`config.mk`:
```
export PLATFORM = ihp-sg13g2
export DESIGN_NAME = memlibc_mbist_run_handshake
export DESIGN_NICKNAME = d
export VERILOG_FILES = /design/src/rtl/memlibc_mbist_pkg.sv /design/src/rtl/memlibc_mbist_run_timer.sv /design/src/rtl/memlibc_mbist_run_handshake.sv
export SDC_FILE = /design/constraint.sdc
export NUM_CORES = 1
export LEC_CHECK = 0
export BUFFER_PORTS_ARGS = -buffer_cell sg13g2_buf_4
export CAP_MARGIN = 20
export CORE_AREA = 20 20 83 86
export DETAILED_ROUTE_END_ITERATION = 8
export DIE_AREA = 0 0 103 106
export PLACE_DENSITY_LB_ADDON = 0.2
export SYNTH_ARGS = -nofsm -noshare
export SYNTH_HDL_FRONTEND = slang
export SYNTH_SLANG_ARGS = --single-unit
```
`constraint.sdc`:
```
create_clock -name clk -period 2.6 [get_ports clk]
set_clock_uncertainty 0.05 [all_clocks]
set_input_delay 0.65 -clock clk [delete_from_list [all_inputs] [get_ports clk]]
set_output_delay 0.65 -clock clk [all_outputs]
set_load 0.02 [all_outputs]
```
`src/rtl/memlibc_mbist_pkg.sv`:
```
// Shared types and constants for the memory-BIST run/status handshake sequencer.
package memlibc_mbist_pkg;

  typedef enum logic [2:0] {
    ST_IDLE,
    ST_SETTLE,
    ST_START,
    ST_RUN,
    ST_DONE,
    ST_ABORT
  } state_t;

  localparam int SETTLE_CNT_W = 8;

  // Bit positions within the sticky status bus.
  localparam int STAT_DONE    = 0;
  localparam int STAT_FAIL    = 1;
  localparam int STAT_TIMEOUT = 2;
  localparam int STAT_W       = 3;

endpackage

```
`src/rtl/memlibc_mbist_run_timer.sv`:
```
// Saturating up-counter with synchronous clear and a terminal-count compare.
module memlibc_mbist_run_timer #(
  parameter int             W        = 8,
  parameter logic [W-1:0]   TERMINAL = '0
) (
  input  logic clk,
  input  logic rst,
  input  logic clr,
  input  logic inc,
  output logic at_term
);

  logic [W-1:0] count;

  // NOTE: sequential state uses non-blocking assignments so every flop samples pre-edge values.
  always_ff @(posedge clk or posedge rst) begin
    if (rst) begin
      count <= '0;
    end else if (clr) begin
      count <= '0;
    end else if (inc && (count != '1)) begin
      count <= count + 1'b1;
    end
  end

  assign at_term = (count == TERMINAL);

endmodule

```
`src/rtl/memlibc_mbist_run_handshake.sv`:
```
// Run/status handshake between the synchronized BIST run level and the BIST controller.
// Optional run timeout is enabled by defining MEMLIBC_MBIST_RUN_TIMEOUT_EN.
module memlibc_mbist_run_handshake
  import memlibc_mbist_pkg::*;
#(
  parameter int          SETTLE_CYCLES  = 2,
  parameter int          TIMEOUT_W      = 16,
  parameter int unsigned TIMEOUT_CYCLES = 16'hFFFF
) (
  input  logic clk,
  input  logic rst,
  input  logic run_sync,
  input  logic bist_busy,
  input  logic bist_done,
  input  logic bist_fail,
  output logic mem_bist_sel,
  output logic bist_start,
  output logic bist_abort,
  output logic done_status,
  output logic fail_status,
  output logic timeout_status,
  output logic idle
);

  if ((SETTLE_CYCLES < 1) || (SETTLE_CYCLES > 255) || (TIMEOUT_CYCLES < 1) ||
      (longint'(TIMEOUT_CYCLES) >= (longint'(1) << TIMEOUT_W))) begin : g_bad_cfg
    $error("memlibc_mbist_run_handshake: illegal SETTLE_CYCLES/TIMEOUT_CYCLES");
  end

  state_t              state, next_state;
  logic                run_q;
  logic                rise;
  logic                settle_term;
  logic                run_timeout;
  logic [STAT_W-1:0]   status;

  assign rise = run_sync && !run_q;

  memlibc_mbist_run_timer #(
    .W        (SETTLE_CNT_W),
    .TERMINAL (SETTLE_CNT_W'(SETTLE_CYCLES - 1))
  ) u_settle_timer (
    .clk     (clk),
    .rst     (rst),
    .clr     (state == ST_IDLE),
    .inc     (state == ST_SETTLE),
    .at_term (settle_term)
  );

`ifdef MEMLIBC_MBIST_RUN_TIMEOUT_EN
  memlibc_mbist_run_timer #(
    .W        (TIMEOUT_W),
    .TERMINAL (TIMEOUT_W'(TIMEOUT_CYCLES - 1))
  ) u_run_timer (
    .clk     (clk),
    .rst     (rst),
    .clr     (state == ST_START),
    .inc     (state == ST_RUN),
    .at_term (run_timeout)
  );
`else
  assign run_timeout = 1'b0;
`endif

  always_ff @(posedge clk or posedge rst) begin
    if (rst) begin
      state <= ST_IDLE;
      run_q <= 1'b0;
    end else begin
      state <= next_state;
      run_q <= run_sync;
    end
  end

  // NOTE: next_state is defaulted first so no path through the case can infer a latch.
  always_comb begin
    next_state = state;
    unique case (state)
      ST_IDLE:   if (rise) next_state = ST_SETTLE;
      ST_SETTLE: begin
        if (!run_sync)        next_state = ST_ABORT;
        else if (settle_term) next_state = ST_START;
      end
      ST_START:  next_state = ST_RUN;
      ST_RUN: begin
        // Completion wins over timeout, which wins over a dropped run level.
        if (bist_done)        next_state = ST_DONE;
        else if (run_timeout) next_state = ST_DONE;
        else if (!run_sync)   next_state = ST_ABORT;
      end
      ST_DONE:   if (!run_sync)  next_state = ST_IDLE;
      ST_ABORT:  if (!bist_busy) next_state = ST_IDLE;
      default:   next_state = ST_IDLE;
    endcase
  end

  // Sticky status: cleared only by a new run, written at most once per run.
  always_ff @(posedge clk or posedge rst) begin
    if (rst) begin
      status <= '0;
    end else if ((state == ST_IDLE) && rise) begin
      status <= '0;
    end else if (state == ST_RUN) begin
      if (bist_done) begin
        status[STAT_DONE] <= 1'b1;
        status[STAT_FAIL] <= bist_fail;
      end else if (run_timeout) begin
        status <= '1;
      end
    end
  end

  assign mem_bist_sel   = (state != ST_IDLE);
  assign bist_start     = (state == ST_START);
  assign bist_abort     = (state == ST_ABORT);
  assign idle           = (state == ST_IDLE);
  assign done_status    = status[STAT_DONE];
  assign fail_status    = status[STAT_FAIL];
  assign timeout_status = status[STAT_TIMEOUT];

endmodule

```
==> results of run 1 <==
## metal layers
layer / vias to the layer above / routed length [microns] / track usage
Metal1: 379 / - / -
Metal2: 301 / 1437 / 0.09425
Metal3: 4 / 1107 / 0.05563
Metal4: 0 / 13 / 0
Metal5: - / 0 / 0
## per-stage QoR
step / worst slack [ps] / hold slack, ps / utilization / area [sq um]
detailed placement: 1163 / 251.4 / 0.4327 / 1633
CTS: 957.6 / 275.0 / 0.4399 / 1660
global route: 879.0 / 305.3 / 0.4399 / 1660
floorplan: 1174 / 251.6 / - / 1530
global placement: 1170 / 250.1 / 0.4327 / 1633
finish: 988.0 / 269.5 / 0.4399 / 1660
## logic make-up after synthesis
| logic type | after synthesis |
|---|---|
| other cells | 1 |
| compound gates | 19 |
| buf+inv | 13 |
| flops | 14 |
| mux | 3 |
| simple gates | 49 |
## state kept, by name (all words and copies together), names as in the netlist
name,cells
run_q,1
state,3
u_settle_timer.count,8
status,2
## critical path, stage by stage (launching register included)
cell	delay, ps
dfrbpq_1	200
buf_1	150
nor2b_1	170
and2_1	120
buf_4	100
## cell usage in the layout (no fill, tap or decap), drive strengths merged, types with 4 or more instances in the layout
| master | n |
|---|---|
| a21oi | 8 |
| buf | 18 |
| dfrbpq | 14 |
| inv | 7 |
| nand2 | 4 |
| nand3 | 5 |
| nor2 | 14 |
| nor2b | 6 |
| nor3 | 5 |
| o21ai | 6 |
## power groups by stage
stage                     combinational (mW)  sequential, mW  clock, mW
after global routing                   0.346           0.401     0.0776
after detailed placement               0.313           0.404          0
after global placement                 0.312           0.403          0
final                                  0.308           0.396     0.0648
after floorplan                        0.240           0.401          0
after CTS                              0.315           0.396     0.0685
## cell type report
type,count,area (sq um),area share
tie,1,7.258,0.004372
timing repair buffer,15,188.7,0.1137
inverter,7,38.10,0.02295
sequential,14,685.8,0.4131
clock buffer,3,27.22,0.01639
multi-input combinational,71,713.1,0.4295
## path summary, 6_finish.rpt
| check | from | to | slack [ps] | depth (start not counted) |
|---|---|---|---|---|
| setup / recovery | state[2] | bist_abort | 990 | 4 |
| hold / removal | status[0] | status[0] | 270 | 2 |
| setup reg to reg | state[0] | state[0] | 1310 | 4 |
| hold reg to reg | status[0] | status[0] | 270 | 2 |
| max in group asynchronous | rst | state[1] | 1420 | 3 |
| min in group asynchronous | rst | u_settle_timer.count[7] | 800 | 2 |
==> impl_metrics.xml, run 1 <==
<?xml version="1.0" encoding="UTF-8"?>
<metrics>
  <group name="route">
    <metric name="drc_errors" unit="">0</metric>
    <metric name="route.vias.total" unit="">684</metric>
    <metric name="drt_first_iter_violations" unit="">58</metric>
    <metric name="wl_per_cell" unit="microns">23.05</metric>
    <metric name="post_drt_via_cell_ratio" unit="">6.162</metric>
    <metric name="final_antenna_net_count" unit="">0</metric>
    <metric name="finalWirelength" unit="mm">2.558</metric>
    <metric name="dr.pass1.iters" unit="">4</metric>
  </group>
  <group name="finish">
    <metric name="fillerInstances" unit="">236</metric>
    <metric name="final_nets" unit="">119</metric>
    <metric name="drive_gt1_frac" unit="">0.1802</metric>
    <metric name="area_growth_syn_to_layout" unit="%">8.541</metric>
    <metric name="final_cells" unit="">111</metric>
    <metric name="diodes" unit="">0</metric>
  </group>
  <group name="clock_network">
    <metric name="clock_latency" unit="ps">170</metric>
    <metric name="clock_tree.buffer_depth" unit="">2</metric>
    <metric name="cts.clk_slew.worst_paths" unit="ps">80</metric>
    <metric name="cts.root.buffer_cell" unit="">buf_2</metric>
    <metric name="ctsHoldBuffers" unit="">0</metric>
    <metric name="postCtsSetupRepairBufs" unit="">0</metric>
    <metric name="cts_buffers" unit="">3</metric>
    <metric name="ctsResizeCount" unit="">0</metric>
    <metric name="tritoncts" unit="">built</metric>
    <metric name="cts.sinks" unit="">14</metric>
    <metric name="h-tree-depth" unit="">1</metric>
  </group>
  <group name="synthesis">
    <metric name="area_of_the_mapped_netlist" unit="sq um">1530</metric>
    <metric name="synth-xor-area-share" unit="">0</metric>
    <metric name="post_synthesis_compound_gate_area_fraction" unit="">0.1257</metric>
    <metric name="synth.area.top_cells" unit="">dfrbpq_1 45%, nor2_1 5.2%, a21oi_1 4.7%</metric>
    <metric name="synth.yosys.seq_area_share" unit="">0.4484</metric>
    <metric name="yosys_warnings" unit="">1</metric>
    <metric name="yosysUniqueCellTypes" unit="">29</metric>
    <metric name="postSynthAreaPerCell" unit="sq um">15.45</metric>
    <metric name="muxShareOfSynthArea" unit="">0.03677</metric>
    <metric name="post_synthesis_instance_total" unit="">99</metric>
    <metric name="netlist.top_cell.by_area" unit="">dfrbpq_1</metric>
    <metric name="dominant_combinational_cell_family_by_area_after_synthesis" unit="">simple AND/OR/NAND/NOR gates</metric>
    <metric name="synth_simple_gate_area_share" unit="">0.3037</metric>
    <metric name="synth_largest_type_area_fraction" unit="">0.4484</metric>
    <metric name="most_frequent_cells_after_synthesis" unit="">14 x dfrbpq_1, 11 x nor2_1, 8 x a21oi_1</metric>
    <metric name="syn_nets" unit="">105</metric>
    <metric name="synth-seq-cells" unit="">14</metric>
    <metric name="synth.most_common_cell" unit="">dfrbpq_1</metric>
    <metric name="synth-main-ff-cell" unit="">dfrbpq_1</metric>
  </group>
  <group name="timing">
    <metric name="timing.final.crit_share" unit="">0.6200</metric>
    <metric name="tightest_slew" unit="ps">217.7</metric>
    <metric name="max_fanout_violation_count" unit="">0</metric>
    <metric name="report.final.hold_viol_count" unit="">0</metric>
    <metric name="slew_violations" unit="">0</metric>
    <metric name="period_needed" unit="ps">1612</metric>
    <metric name="setup-tns-final" unit="ps">0</metric>
    <metric name="worst_case_headroom_to_the_max_slew_limit" unit="">0.9132</metric>
    <metric name="setup_viol" unit="">0</metric>
    <metric name="max_freq" unit="GHz">0.6203</metric>
    <metric name="rsz0062_at_grt" unit="">false</metric>
  </group>
  <group name="worst_setup_path">
    <metric name="worstPathRequired" unit="ps">1900</metric>
    <metric name="timing.critical_path.to_type" unit="">output pin</metric>
    <metric name="path_class" unit="">reg -&gt; out</metric>
    <metric name="start_kind" unit="">register</metric>
    <metric name="crit_arrival" unit="ps">910</metric>
    <metric name="worstPathMaxFanout" unit="">8</metric>
  </group>
  <group name="pwr">
    <metric name="leakage" unit="nW">138.4</metric>
    <metric name="pwr_cell_area" unit="nW/um^2">463.1</metric>
    <metric name="sw_frac_of_total" unit="">0.3173</metric>
    <metric name="internal-power" unit="mW">0.5248</metric>
    <metric name="comb_power_share" unit="">0.400</metric>
    <metric name="vdd_drop_max" unit="V">0.002530</metric>
    <metric name="power.switching" unit="mW">0.2440</metric>
    <metric name="clock_power_share" unit="">0.084</metric>
    <metric name="sequential_fraction_of_design_power" unit="">0.515</metric>
    <metric name="total_power" unit="mW">0.7689</metric>
  </group>
  <group name="floorplanning">
    <metric name="fp.coreArea" unit="sq um">3774</metric>
    <metric name="number_of_primary_i_o_pins" unit="">13</metric>
    <metric name="fp.dieArea" unit="sq um">10920</metric>
    <metric name="die_x" unit="microns">103</metric>
    <metric name="floorplan.initialDensity" unit="">0.4053</metric>
    <metric name="die_height" unit="microns">106</metric>
    <metric name="rows" unit="">16</metric>
    <metric name="num_tap_cells" unit="">0</metric>
  </group>
  <group name="global_routing">
    <metric name="overflow" unit="">0</metric>
    <metric name="initial_antenna_violation_count" unit="">0</metric>
    <metric name="track_usage" unit="">0.03603</metric>
    <metric name="number_of_global_route_vias_before_repair" unit="">683</metric>
    <metric name="grt_max_degree" unit="">9</metric>
    <metric name="wire_length_of_the_first_global_routing_pass" unit="mm">4.305</metric>
  </group>
  <group name="job">
    <metric name="maxCapViolations" unit="">0</metric>
  </group>
  <group name="place">
    <metric name="io_buffer_count" unit="">11</metric>
    <metric name="placedCellCount" unit="">108</metric>
    <metric name="routabilityCongestion" unit="">0.4743</metric>
    <metric name="dp.final_hpwl" unit="mm">1.958</metric>
  </group>
  <group name="run_status">
    <metric name="outcome" unit="">complete, no violations</metric>
  </group>
  <group name="hold_path">
    <metric name="min-delay-path-class" unit="">reg -&gt; reg</metric>
  </group>
</metrics>
(Power assumes the default switching activity.)
==> run 2: changes to the inputs <==
==> constraint.sdc (replaced) <==
create_clock -name clk -period 1.52 [get_ports clk]
set_clock_uncertainty 0.05 [all_clocks]
set_input_delay 0.38 -clock clk [delete_from_list [all_inputs] [get_ports clk]]
set_output_delay 0.38 -clock clk [all_outputs]
set_load 0.02 [all_outputs]
==> run 2 against run 1 <==
Total power up 72%. Clock-buffer cell count unchanged. Worst setup slack lost 810 ps. Critical path type unchanged. Register-to-register slack worse by 900 ps. Clock power is 76% higher. Wire length up 2.2%. Via count grew 4.5%. Non-clock buffer count up 1. Largest cell class unchanged. Highest routed layer unchanged.
==> impl_metrics.xml, run 2 (synthesis results as in run 1) <==
<?xml version="1.0" encoding="UTF-8"?>
<metrics>
  <group name="floorplanning">
    <metric name="fp.dieArea" unit="sq um">10920</metric>
    <metric name="number_of_primary_i_o_pins" unit="">13</metric>
    <metric name="rows" unit="">16</metric>
    <metric name="fp.coreArea" unit="sq um">3774</metric>
    <metric name="die_x" unit="microns">103</metric>
    <metric name="die_height" unit="microns">106</metric>
    <metric name="num_tap_cells" unit="">0</metric>
    <metric name="floorplan.initialDensity" unit="">0.4053</metric>
  </group>
  <group name="worst_setup_path">
    <metric name="path_class" unit="">reg -&gt; out</metric>
    <metric name="start_kind" unit="">register</metric>
    <metric name="crit-reg2reg-launch" unit="">u_settle_timer.count[4]</metric>
    <metric name="crit_arrival" unit="ps">910</metric>
    <metric name="worstPathRequired" unit="ps">1090</metric>
    <metric name="reg2reg_depth" unit="">4</metric>
    <metric name="critPathSlowestCell" unit="">dfrbpq_1</metric>
    <metric name="timing.critical_path.buf_inv" unit="">2</metric>
    <metric name="cpLargestDelayFamily" unit="">simple AND/OR/NAND/NOR gates</metric>
    <metric name="reg_to_reg_slack_setup" unit="ps">410</metric>
    <metric name="reg2reg_to" unit="">state[0]</metric>
    <metric name="worstPathMaxFanout" unit="">8</metric>
    <metric name="worst_setup_path_startpoint" unit="">state[2]</metric>
    <metric name="slowest_delay" unit="ps">200</metric>
    <metric name="critical_path.cell_chain" unit="">buf_1, nor2b_1, and2_1, buf_4</metric>
    <metric name="timing.critical_path.to_type" unit="">output pin</metric>
  </group>
  <group name="clock_network">
    <metric name="h-tree-depth" unit="">1</metric>
    <metric name="clock_tree.buffer_depth" unit="">2</metric>
    <metric name="postCtsSetupRepairBufs" unit="">0</metric>
    <metric name="cts.clk_slew.worst_paths" unit="ps">80</metric>
    <metric name="ctsHoldBuffers" unit="">0</metric>
    <metric name="cts.sinks" unit="">14</metric>
    <metric name="cts_buffers" unit="">3</metric>
    <metric name="tritoncts" unit="">built</metric>
    <metric name="cts.root.buffer_cell" unit="">buf_2</metric>
    <metric name="ctsResizeCount" unit="">0</metric>
    <metric name="clock_latency" unit="ps">180</metric>
  </group>
  <group name="timing">
    <metric name="max_fanout_violation_count" unit="">0</metric>
    <metric name="hold-worst-slack" unit="ps">247.5</metric>
    <metric name="worst_case_headroom_to_the_max_slew_limit" unit="">0.9094</metric>
    <metric name="period_needed" unit="ps">1342</metric>
    <metric name="slew_violations" unit="">0</metric>
    <metric name="max_freq" unit="GHz">0.7452</metric>
    <metric name="report.final.hold_viol_count" unit="">0</metric>
    <metric name="setup-tns-final" unit="ps">0</metric>
    <metric name="setup_viol" unit="">0</metric>
    <metric name="rsz0062_at_grt" unit="">false</metric>
    <metric name="tightest_slew" unit="ps">227.3</metric>
    <metric name="timing.final.crit_share" unit="">0.8828</metric>
  </group>
  <group name="pwr">
    <metric name="vdd_drop_max" unit="V">0.004049</metric>
    <metric name="pwr_cell_area" unit="nW/um^2">793.4</metric>
    <metric name="leakage" unit="nW">137.0</metric>
    <metric name="comb_power_share" unit="">0.402</metric>
    <metric name="clock_power_share" unit="">0.086</metric>
    <metric name="sw_frac_of_total" unit="">0.3197</metric>
    <metric name="internal-power" unit="mW">0.9008</metric>
    <metric name="power.switching" unit="mW">0.4234</metric>
    <metric name="total_power" unit="mW">1.324</metric>
    <metric name="sequential_fraction_of_design_power" unit="">0.512</metric>
  </group>
  <group name="place">
    <metric name="placedCellCount" unit="">109</metric>
    <metric name="dp.final_hpwl" unit="mm">2.015</metric>
    <metric name="routabilityCongestion" unit="">0.4740</metric>
    <metric name="dpl-instance-area" unit="sq um">1642</metric>
    <metric name="io_buffer_count" unit="">11</metric>
  </group>
  <group name="route">
    <metric name="drc_errors" unit="">0</metric>
    <metric name="drt_first_iter_violations" unit="">64</metric>
    <metric name="wl_per_cell" unit="microns">23.35</metric>
    <metric name="route.metal3.wl" unit="mm">1.130</metric>
    <metric name="route.metal4.wl" unit="microns">103</metric>
    <metric name="finalWirelength" unit="mm">2.615</metric>
    <metric name="wl_metal2" unit="mm">1.381</metric>
    <metric name="dr.pass1.iters" unit="">4</metric>
    <metric name="final_antenna_net_count" unit="">0</metric>
    <metric name="post_drt_via_cell_ratio" unit="">6.384</metric>
    <metric name="route.vias.total" unit="">715</metric>
  </group>
  <group name="global_routing">
    <metric name="initial_antenna_violation_count" unit="">0</metric>
    <metric name="overflow" unit="">0</metric>
    <metric name="track_usage" unit="">0.03738</metric>
    <metric name="grt_max_degree" unit="">9</metric>
    <metric name="wire_length_of_the_first_global_routing_pass" unit="mm">4.435</metric>
    <metric name="number_of_global_route_vias_before_repair" unit="">723</metric>
  </group>
  <group name="finish">
    <metric name="largest_register_ffs" unit="">8</metric>
    <metric name="final_cells" unit="">112</metric>
    <metric name="diodes" unit="">0</metric>
    <metric name="most_flop_heavy_register" unit="">u_settle_timer.count</metric>
    <metric name="reg.largest.list" unit="">u_settle_timer.count x8, state x3, status x2</metric>
    <metric name="area_growth_syn_to_layout" unit="%">9.134</metric>
    <metric name="drive_gt1_frac" unit="">0.1875</metric>
    <metric name="fillerInstances" unit="">237</metric>
    <metric name="finalInstanceArea" unit="sq um">1669</metric>
    <metric name="mostFrequentLayoutCell" unit="">dfrbpq_1</metric>
    <metric name="final_nets" unit="">120</metric>
    <metric name="most-common-layout-cells" unit="">14 x dfrbpq_1, 11 x nor2_1, 11 x buf_4</metric>
  </group>
  <group name="hold_path">
    <metric name="hold_path.startpoint" unit="">run_sync</metric>
    <metric name="hold_end" unit="">run_q</metric>
    <metric name="hold-path-cell-count" unit="">1</metric>
    <metric name="min-delay-path-class" unit="">in -&gt; reg</metric>
  </group>
  <group name="run_status">
    <metric name="outcome" unit="">complete, no violations</metric>
  </group>
  <group name="job">
    <metric name="maxCapViolations" unit="">0</metric>
  </group>
</metrics>
## run 2: changes by cell type in the layout (fill, tap and decap cells not counted), sizes merged
cell and delta:
buf +1
## run 2: area by class of cell
type / count / area (sq um) / area share
flip-flops and latches: 14 / 685.8 / 0.4109
inverters: 7 / 38.10 / 0.02283
tie cells: 1 / 7.258 / 0.004348
clock buffers: 3 / 27.22 / 0.01630
multi-input cells: 71 / 713.1 / 0.4272
repair buffers: 16 / 197.8 / 0.1185
## run 2: how the worst max path moves through the flow
stage                     cells past startpoint            to  slack (ps)
final                                         4    bist_abort         180
after global placement                        4      state[0]         370
after detailed placement                      4      state[0]         360
after floorplan                               5  mem_bist_sel         360
after global routing                          4    bist_start          70
after CTS                                     4    bist_abort         160
## run 2: per-stage QoR
step	utilization	setup WS (ps)
global placement	0.4351	367.1
detailed placement	0.4351	355.1
CTS	0.4423	160.7
global route	0.4423	70.45
floorplan	-	364.0
finish	0.4423	178.1
## run 2: layer usage
metal   vias up  track usage  share of wire
Metal1      378            -              -
Metal2      317      0.09471           0.53
Metal3       20      0.05991           0.43
Metal4        0            0          0.039
Metal5        -            0              0
## run 2: power by group through the flow
stage / Clock (mW) / Combinational (mW) / Sequential, mW
2_1_floorplan: 0 / 0.411 / 0.687
3_3_place_gp: 0 / 0.538 / 0.688
3_5_place_dp: 0 / 0.538 / 0.691
4_1_cts: 0.119 / 0.546 / 0.677
5_1_grt: 0.135 / 0.603 / 0.685
6_report: 0.114 / 0.533 / 0.678
## run 2: worst register-to-register path, stage by stage, from the launching register on
cell      delay [ps]
dfrbpq_1         250
nor4_2           150
nand4_1          150
a221oi_1         200
mux2_1           200
==> run 3: changes to the inputs <==
--- a/config.mk
+++ b/config.mk
@@ -5,11 +5,11 @@
 export SDC_FILE = /design/constraint.sdc
 export NUM_CORES = 1
 export LEC_CHECK = 0
-export BUFFER_PORTS_ARGS = -buffer_cell sg13g2_buf_4
 export CAP_MARGIN = 20
-export CORE_AREA = 20 20 83 86
+export CORE_AREA = 22 22 85 88
 export DETAILED_ROUTE_END_ITERATION = 8
-export DIE_AREA = 0 0 103 106
+export DIE_AREA = 0 0 107 110
+export DONT_BUFFER_PORTS = 1
 export PLACE_DENSITY_LB_ADDON = 0.2
 export SYNTH_ARGS = -nofsm -noshare
 export SYNTH_HDL_FRONTEND = slang
==> run 3 against run 2 <==
Critical path depth is 1 lower. First-iteration DRC count is 14% lower. Wire length is 2.9% lower. Register-to-register slack worse by 40 ps. Non-clock buffer count is 11 lower. Sequential share of layout area is 4.3 points higher. Global-route usage is 0.46 points lower. Combinational power is 20% lower. Clock power hardly changed. Largest cell class unchanged. Highest routed layer unchanged.
==> impl_metrics.xml, run 3 (synthesis results as in run 1) <==
<?xml version="1.0" encoding="UTF-8"?>
<metrics>
  <group name="global_routing">
    <metric name="wire_length_of_the_first_global_routing_pass" unit="mm">4.183</metric>
    <metric name="grt_max_degree" unit="">9</metric>
    <metric name="track_usage" unit="">0.03280</metric>
    <metric name="number_of_global_route_vias_before_repair" unit="">676</metric>
    <metric name="initial_antenna_violation_count" unit="">0</metric>
    <metric name="overflow" unit="">0</metric>
  </group>
  <group name="route">
    <metric name="final_antenna_net_count" unit="">0</metric>
    <metric name="wl_metal2" unit="mm">1.283</metric>
    <metric name="post_drt_via_cell_ratio" unit="">6.663</metric>
    <metric name="drc_errors" unit="">0</metric>
    <metric name="route.metal3.wl" unit="mm">1.211</metric>
    <metric name="route.metal4.wl" unit="microns">43</metric>
    <metric name="wl_per_cell" unit="microns">25.13</metric>
    <metric name="dr.pass1.iters" unit="">4</metric>
    <metric name="drt_first_iter_violations" unit="">55</metric>
    <metric name="finalWirelength" unit="mm">2.538</metric>
    <metric name="route.vias.total" unit="">673</metric>
  </group>
  <group name="timing">
    <metric name="setup_viol" unit="">0</metric>
    <metric name="tightest_slew" unit="ps">219.0</metric>
    <metric name="timing.final.crit_share" unit="">0.8763</metric>
    <metric name="slew_violations" unit="">0</metric>
    <metric name="period_needed" unit="ps">1332</metric>
    <metric name="report.final.hold_viol_count" unit="">0</metric>
    <metric name="rsz0062_at_grt" unit="">false</metric>
    <metric name="setup-tns-final" unit="ps">0</metric>
    <metric name="worst_case_headroom_to_the_max_slew_limit" unit="">0.9127</metric>
    <metric name="max_freq" unit="GHz">0.7507</metric>
    <metric name="max_fanout_violation_count" unit="">0</metric>
  </group>
  <group name="floorplanning">
    <metric name="die_height" unit="microns">110</metric>
    <metric name="fp.coreArea" unit="sq um">4041</metric>
    <metric name="number_of_primary_i_o_pins" unit="">13</metric>
    <metric name="die_x" unit="microns">107</metric>
    <metric name="num_tap_cells" unit="">0</metric>
    <metric name="fp.dieArea" unit="sq um">11770</metric>
    <metric name="rows" unit="">17</metric>
    <metric name="floorplan.initialDensity" unit="">0.3785</metric>
  </group>
  <group name="clock_network">
    <metric name="ctsHoldBuffers" unit="">0</metric>
    <metric name="postCtsSetupRepairBufs" unit="">0</metric>
    <metric name="tritoncts" unit="">built</metric>
    <metric name="cts.root.buffer_cell" unit="">buf_2</metric>
    <metric name="h-tree-depth" unit="">1</metric>
    <metric name="cts.sinks" unit="">14</metric>
    <metric name="clock_tree.buffer_depth" unit="">2</metric>
    <metric name="ctsResizeCount" unit="">0</metric>
    <metric name="clock_latency" unit="ps">180</metric>
    <metric name="cts_buffers" unit="">3</metric>
    <metric name="cts.clk_slew.worst_paths" unit="ps">80</metric>
  </group>
  <group name="worst_setup_path">
    <metric name="timing.critical_path.to_type" unit="">output pin</metric>
    <metric name="start_kind" unit="">register</metric>
    <metric name="path_class" unit="">reg -&gt; out</metric>
    <metric name="crit_arrival" unit="ps">900</metric>
    <metric name="worstPathRequired" unit="ps">1090</metric>
    <metric name="reg2reg_depth" unit="">4</metric>
    <metric name="reg_to_reg_slack_setup" unit="ps">370</metric>
    <metric name="worstPathMaxFanout" unit="">8</metric>
  </group>
  <group name="place">
    <metric name="dp.final_hpwl" unit="mm">1.964</metric>
    <metric name="placedCellCount" unit="">98</metric>
    <metric name="routabilityCongestion" unit="">0.4782</metric>
    <metric name="io_buffer_count" unit="">0</metric>
  </group>
  <group name="finish">
    <metric name="largest_register_ffs" unit="">8</metric>
    <metric name="fillerInstances" unit="">271</metric>
    <metric name="final_cells" unit="">101</metric>
    <metric name="most_flop_heavy_register" unit="">u_settle_timer.count</metric>
    <metric name="final_nets" unit="">109</metric>
    <metric name="total_area_of_multi_input_combinational_cells" unit="sq um">713.1</metric>
    <metric name="seqCellArea" unit="sq um">685.8</metric>
    <metric name="most-common-layout-cells" unit="">14 x dfrbpq_1, 11 x nor2_1, 8 x a21oi_1</metric>
    <metric name="area_growth_syn_to_layout" unit="%">-1.186</metric>
    <metric name="drive_gt1_frac" unit="">0.1089</metric>
    <metric name="reg.largest.list" unit="">u_settle_timer.count x8, state x3, status x2</metric>
    <metric name="mostFrequentLayoutCell" unit="">dfrbpq_1</metric>
    <metric name="diodes" unit="">0</metric>
  </group>
  <group name="hold_path">
    <metric name="min-delay-path-class" unit="">in -&gt; reg</metric>
    <metric name="hold-path-cell-count" unit="">0</metric>
  </group>
  <group name="job">
    <metric name="maxCapViolations" unit="">0</metric>
  </group>
  <group name="pwr">
    <metric name="pwr_cell_area" unit="nW/um^2">820.8</metric>
    <metric name="leakage" unit="nW">161.4</metric>
    <metric name="vdd_drop_max" unit="V">0.004491</metric>
  </group>
  <group name="run_status">
    <metric name="outcome" unit="">complete, no violations</metric>
  </group>
</metrics>
[run 3: changes by cell type in the layout (fill, tap and decap cells not counted), sizes merged]
cell and delta:
buf -11
[run 3: final timing paths]
| kind | start | to |
|---|---|---|
| worst max register to register | u_settle_timer.count[4] | state[0] |
| worst max-delay path | state[2] | bist_abort |
| worst min register to register | u_settle_timer.count[3] | u_settle_timer.count[3] |
| max in group asynchronous | rst | u_settle_timer.count[5] |
| min in group asynchronous | rst | u_settle_timer.count[6] |
| worst min-delay path | run_sync | run_q |
[run 3: area by class of cell]
class	instances	area share
inverters	7	0.02521
repair buffers	5	0.02641
clock buffers	3	0.01801
flip-flops and latches	14	0.4538
multi-input cells	71	0.4718
tie cells	1	0.004802
[run 3: power by group]
part	switching, mW	internal (mW)	total (mW)
clock network	0.0764	0.0400	0.117
logic	0.260	0.169	0.428
registers	0.0755	0.620	0.696
[run 3: metrics by stage]
step / setup slack (ps) / hold slack [ps] / utilization / cell area, sq um / total power [mW]
floorplan: 364.0 / 251.6 / - / 1530 / 1.098
global placement: 375.7 / 282.1 / 0.3673 / 1484 / 1.143
detailed placement: 406.4 / 285.2 / 0.3673 / 1484 / 1.142
CTS: 178.6 / 160.9 / 0.3740 / 1511 / 1.251
global route: 121.6 / 141.7 / 0.3740 / 1511 / 1.323
finish: 188.0 / 167.5 / 0.3740 / 1511 / 1.241
[run 3: per-layer routing]
metal,vias up,GRT usage,share of wire
Metal1,355,-,-
Metal2,312,0.08007,0.51
Metal3,6,0.05382,0.48
Metal4,0,0,0.017
Metal5,-,0,0
[run 3: critical path: stages (launching register included)]
cell,delay (ps)
dfrbpq_1,200
buf_1,160
nor2b_1,180
and2_1,180
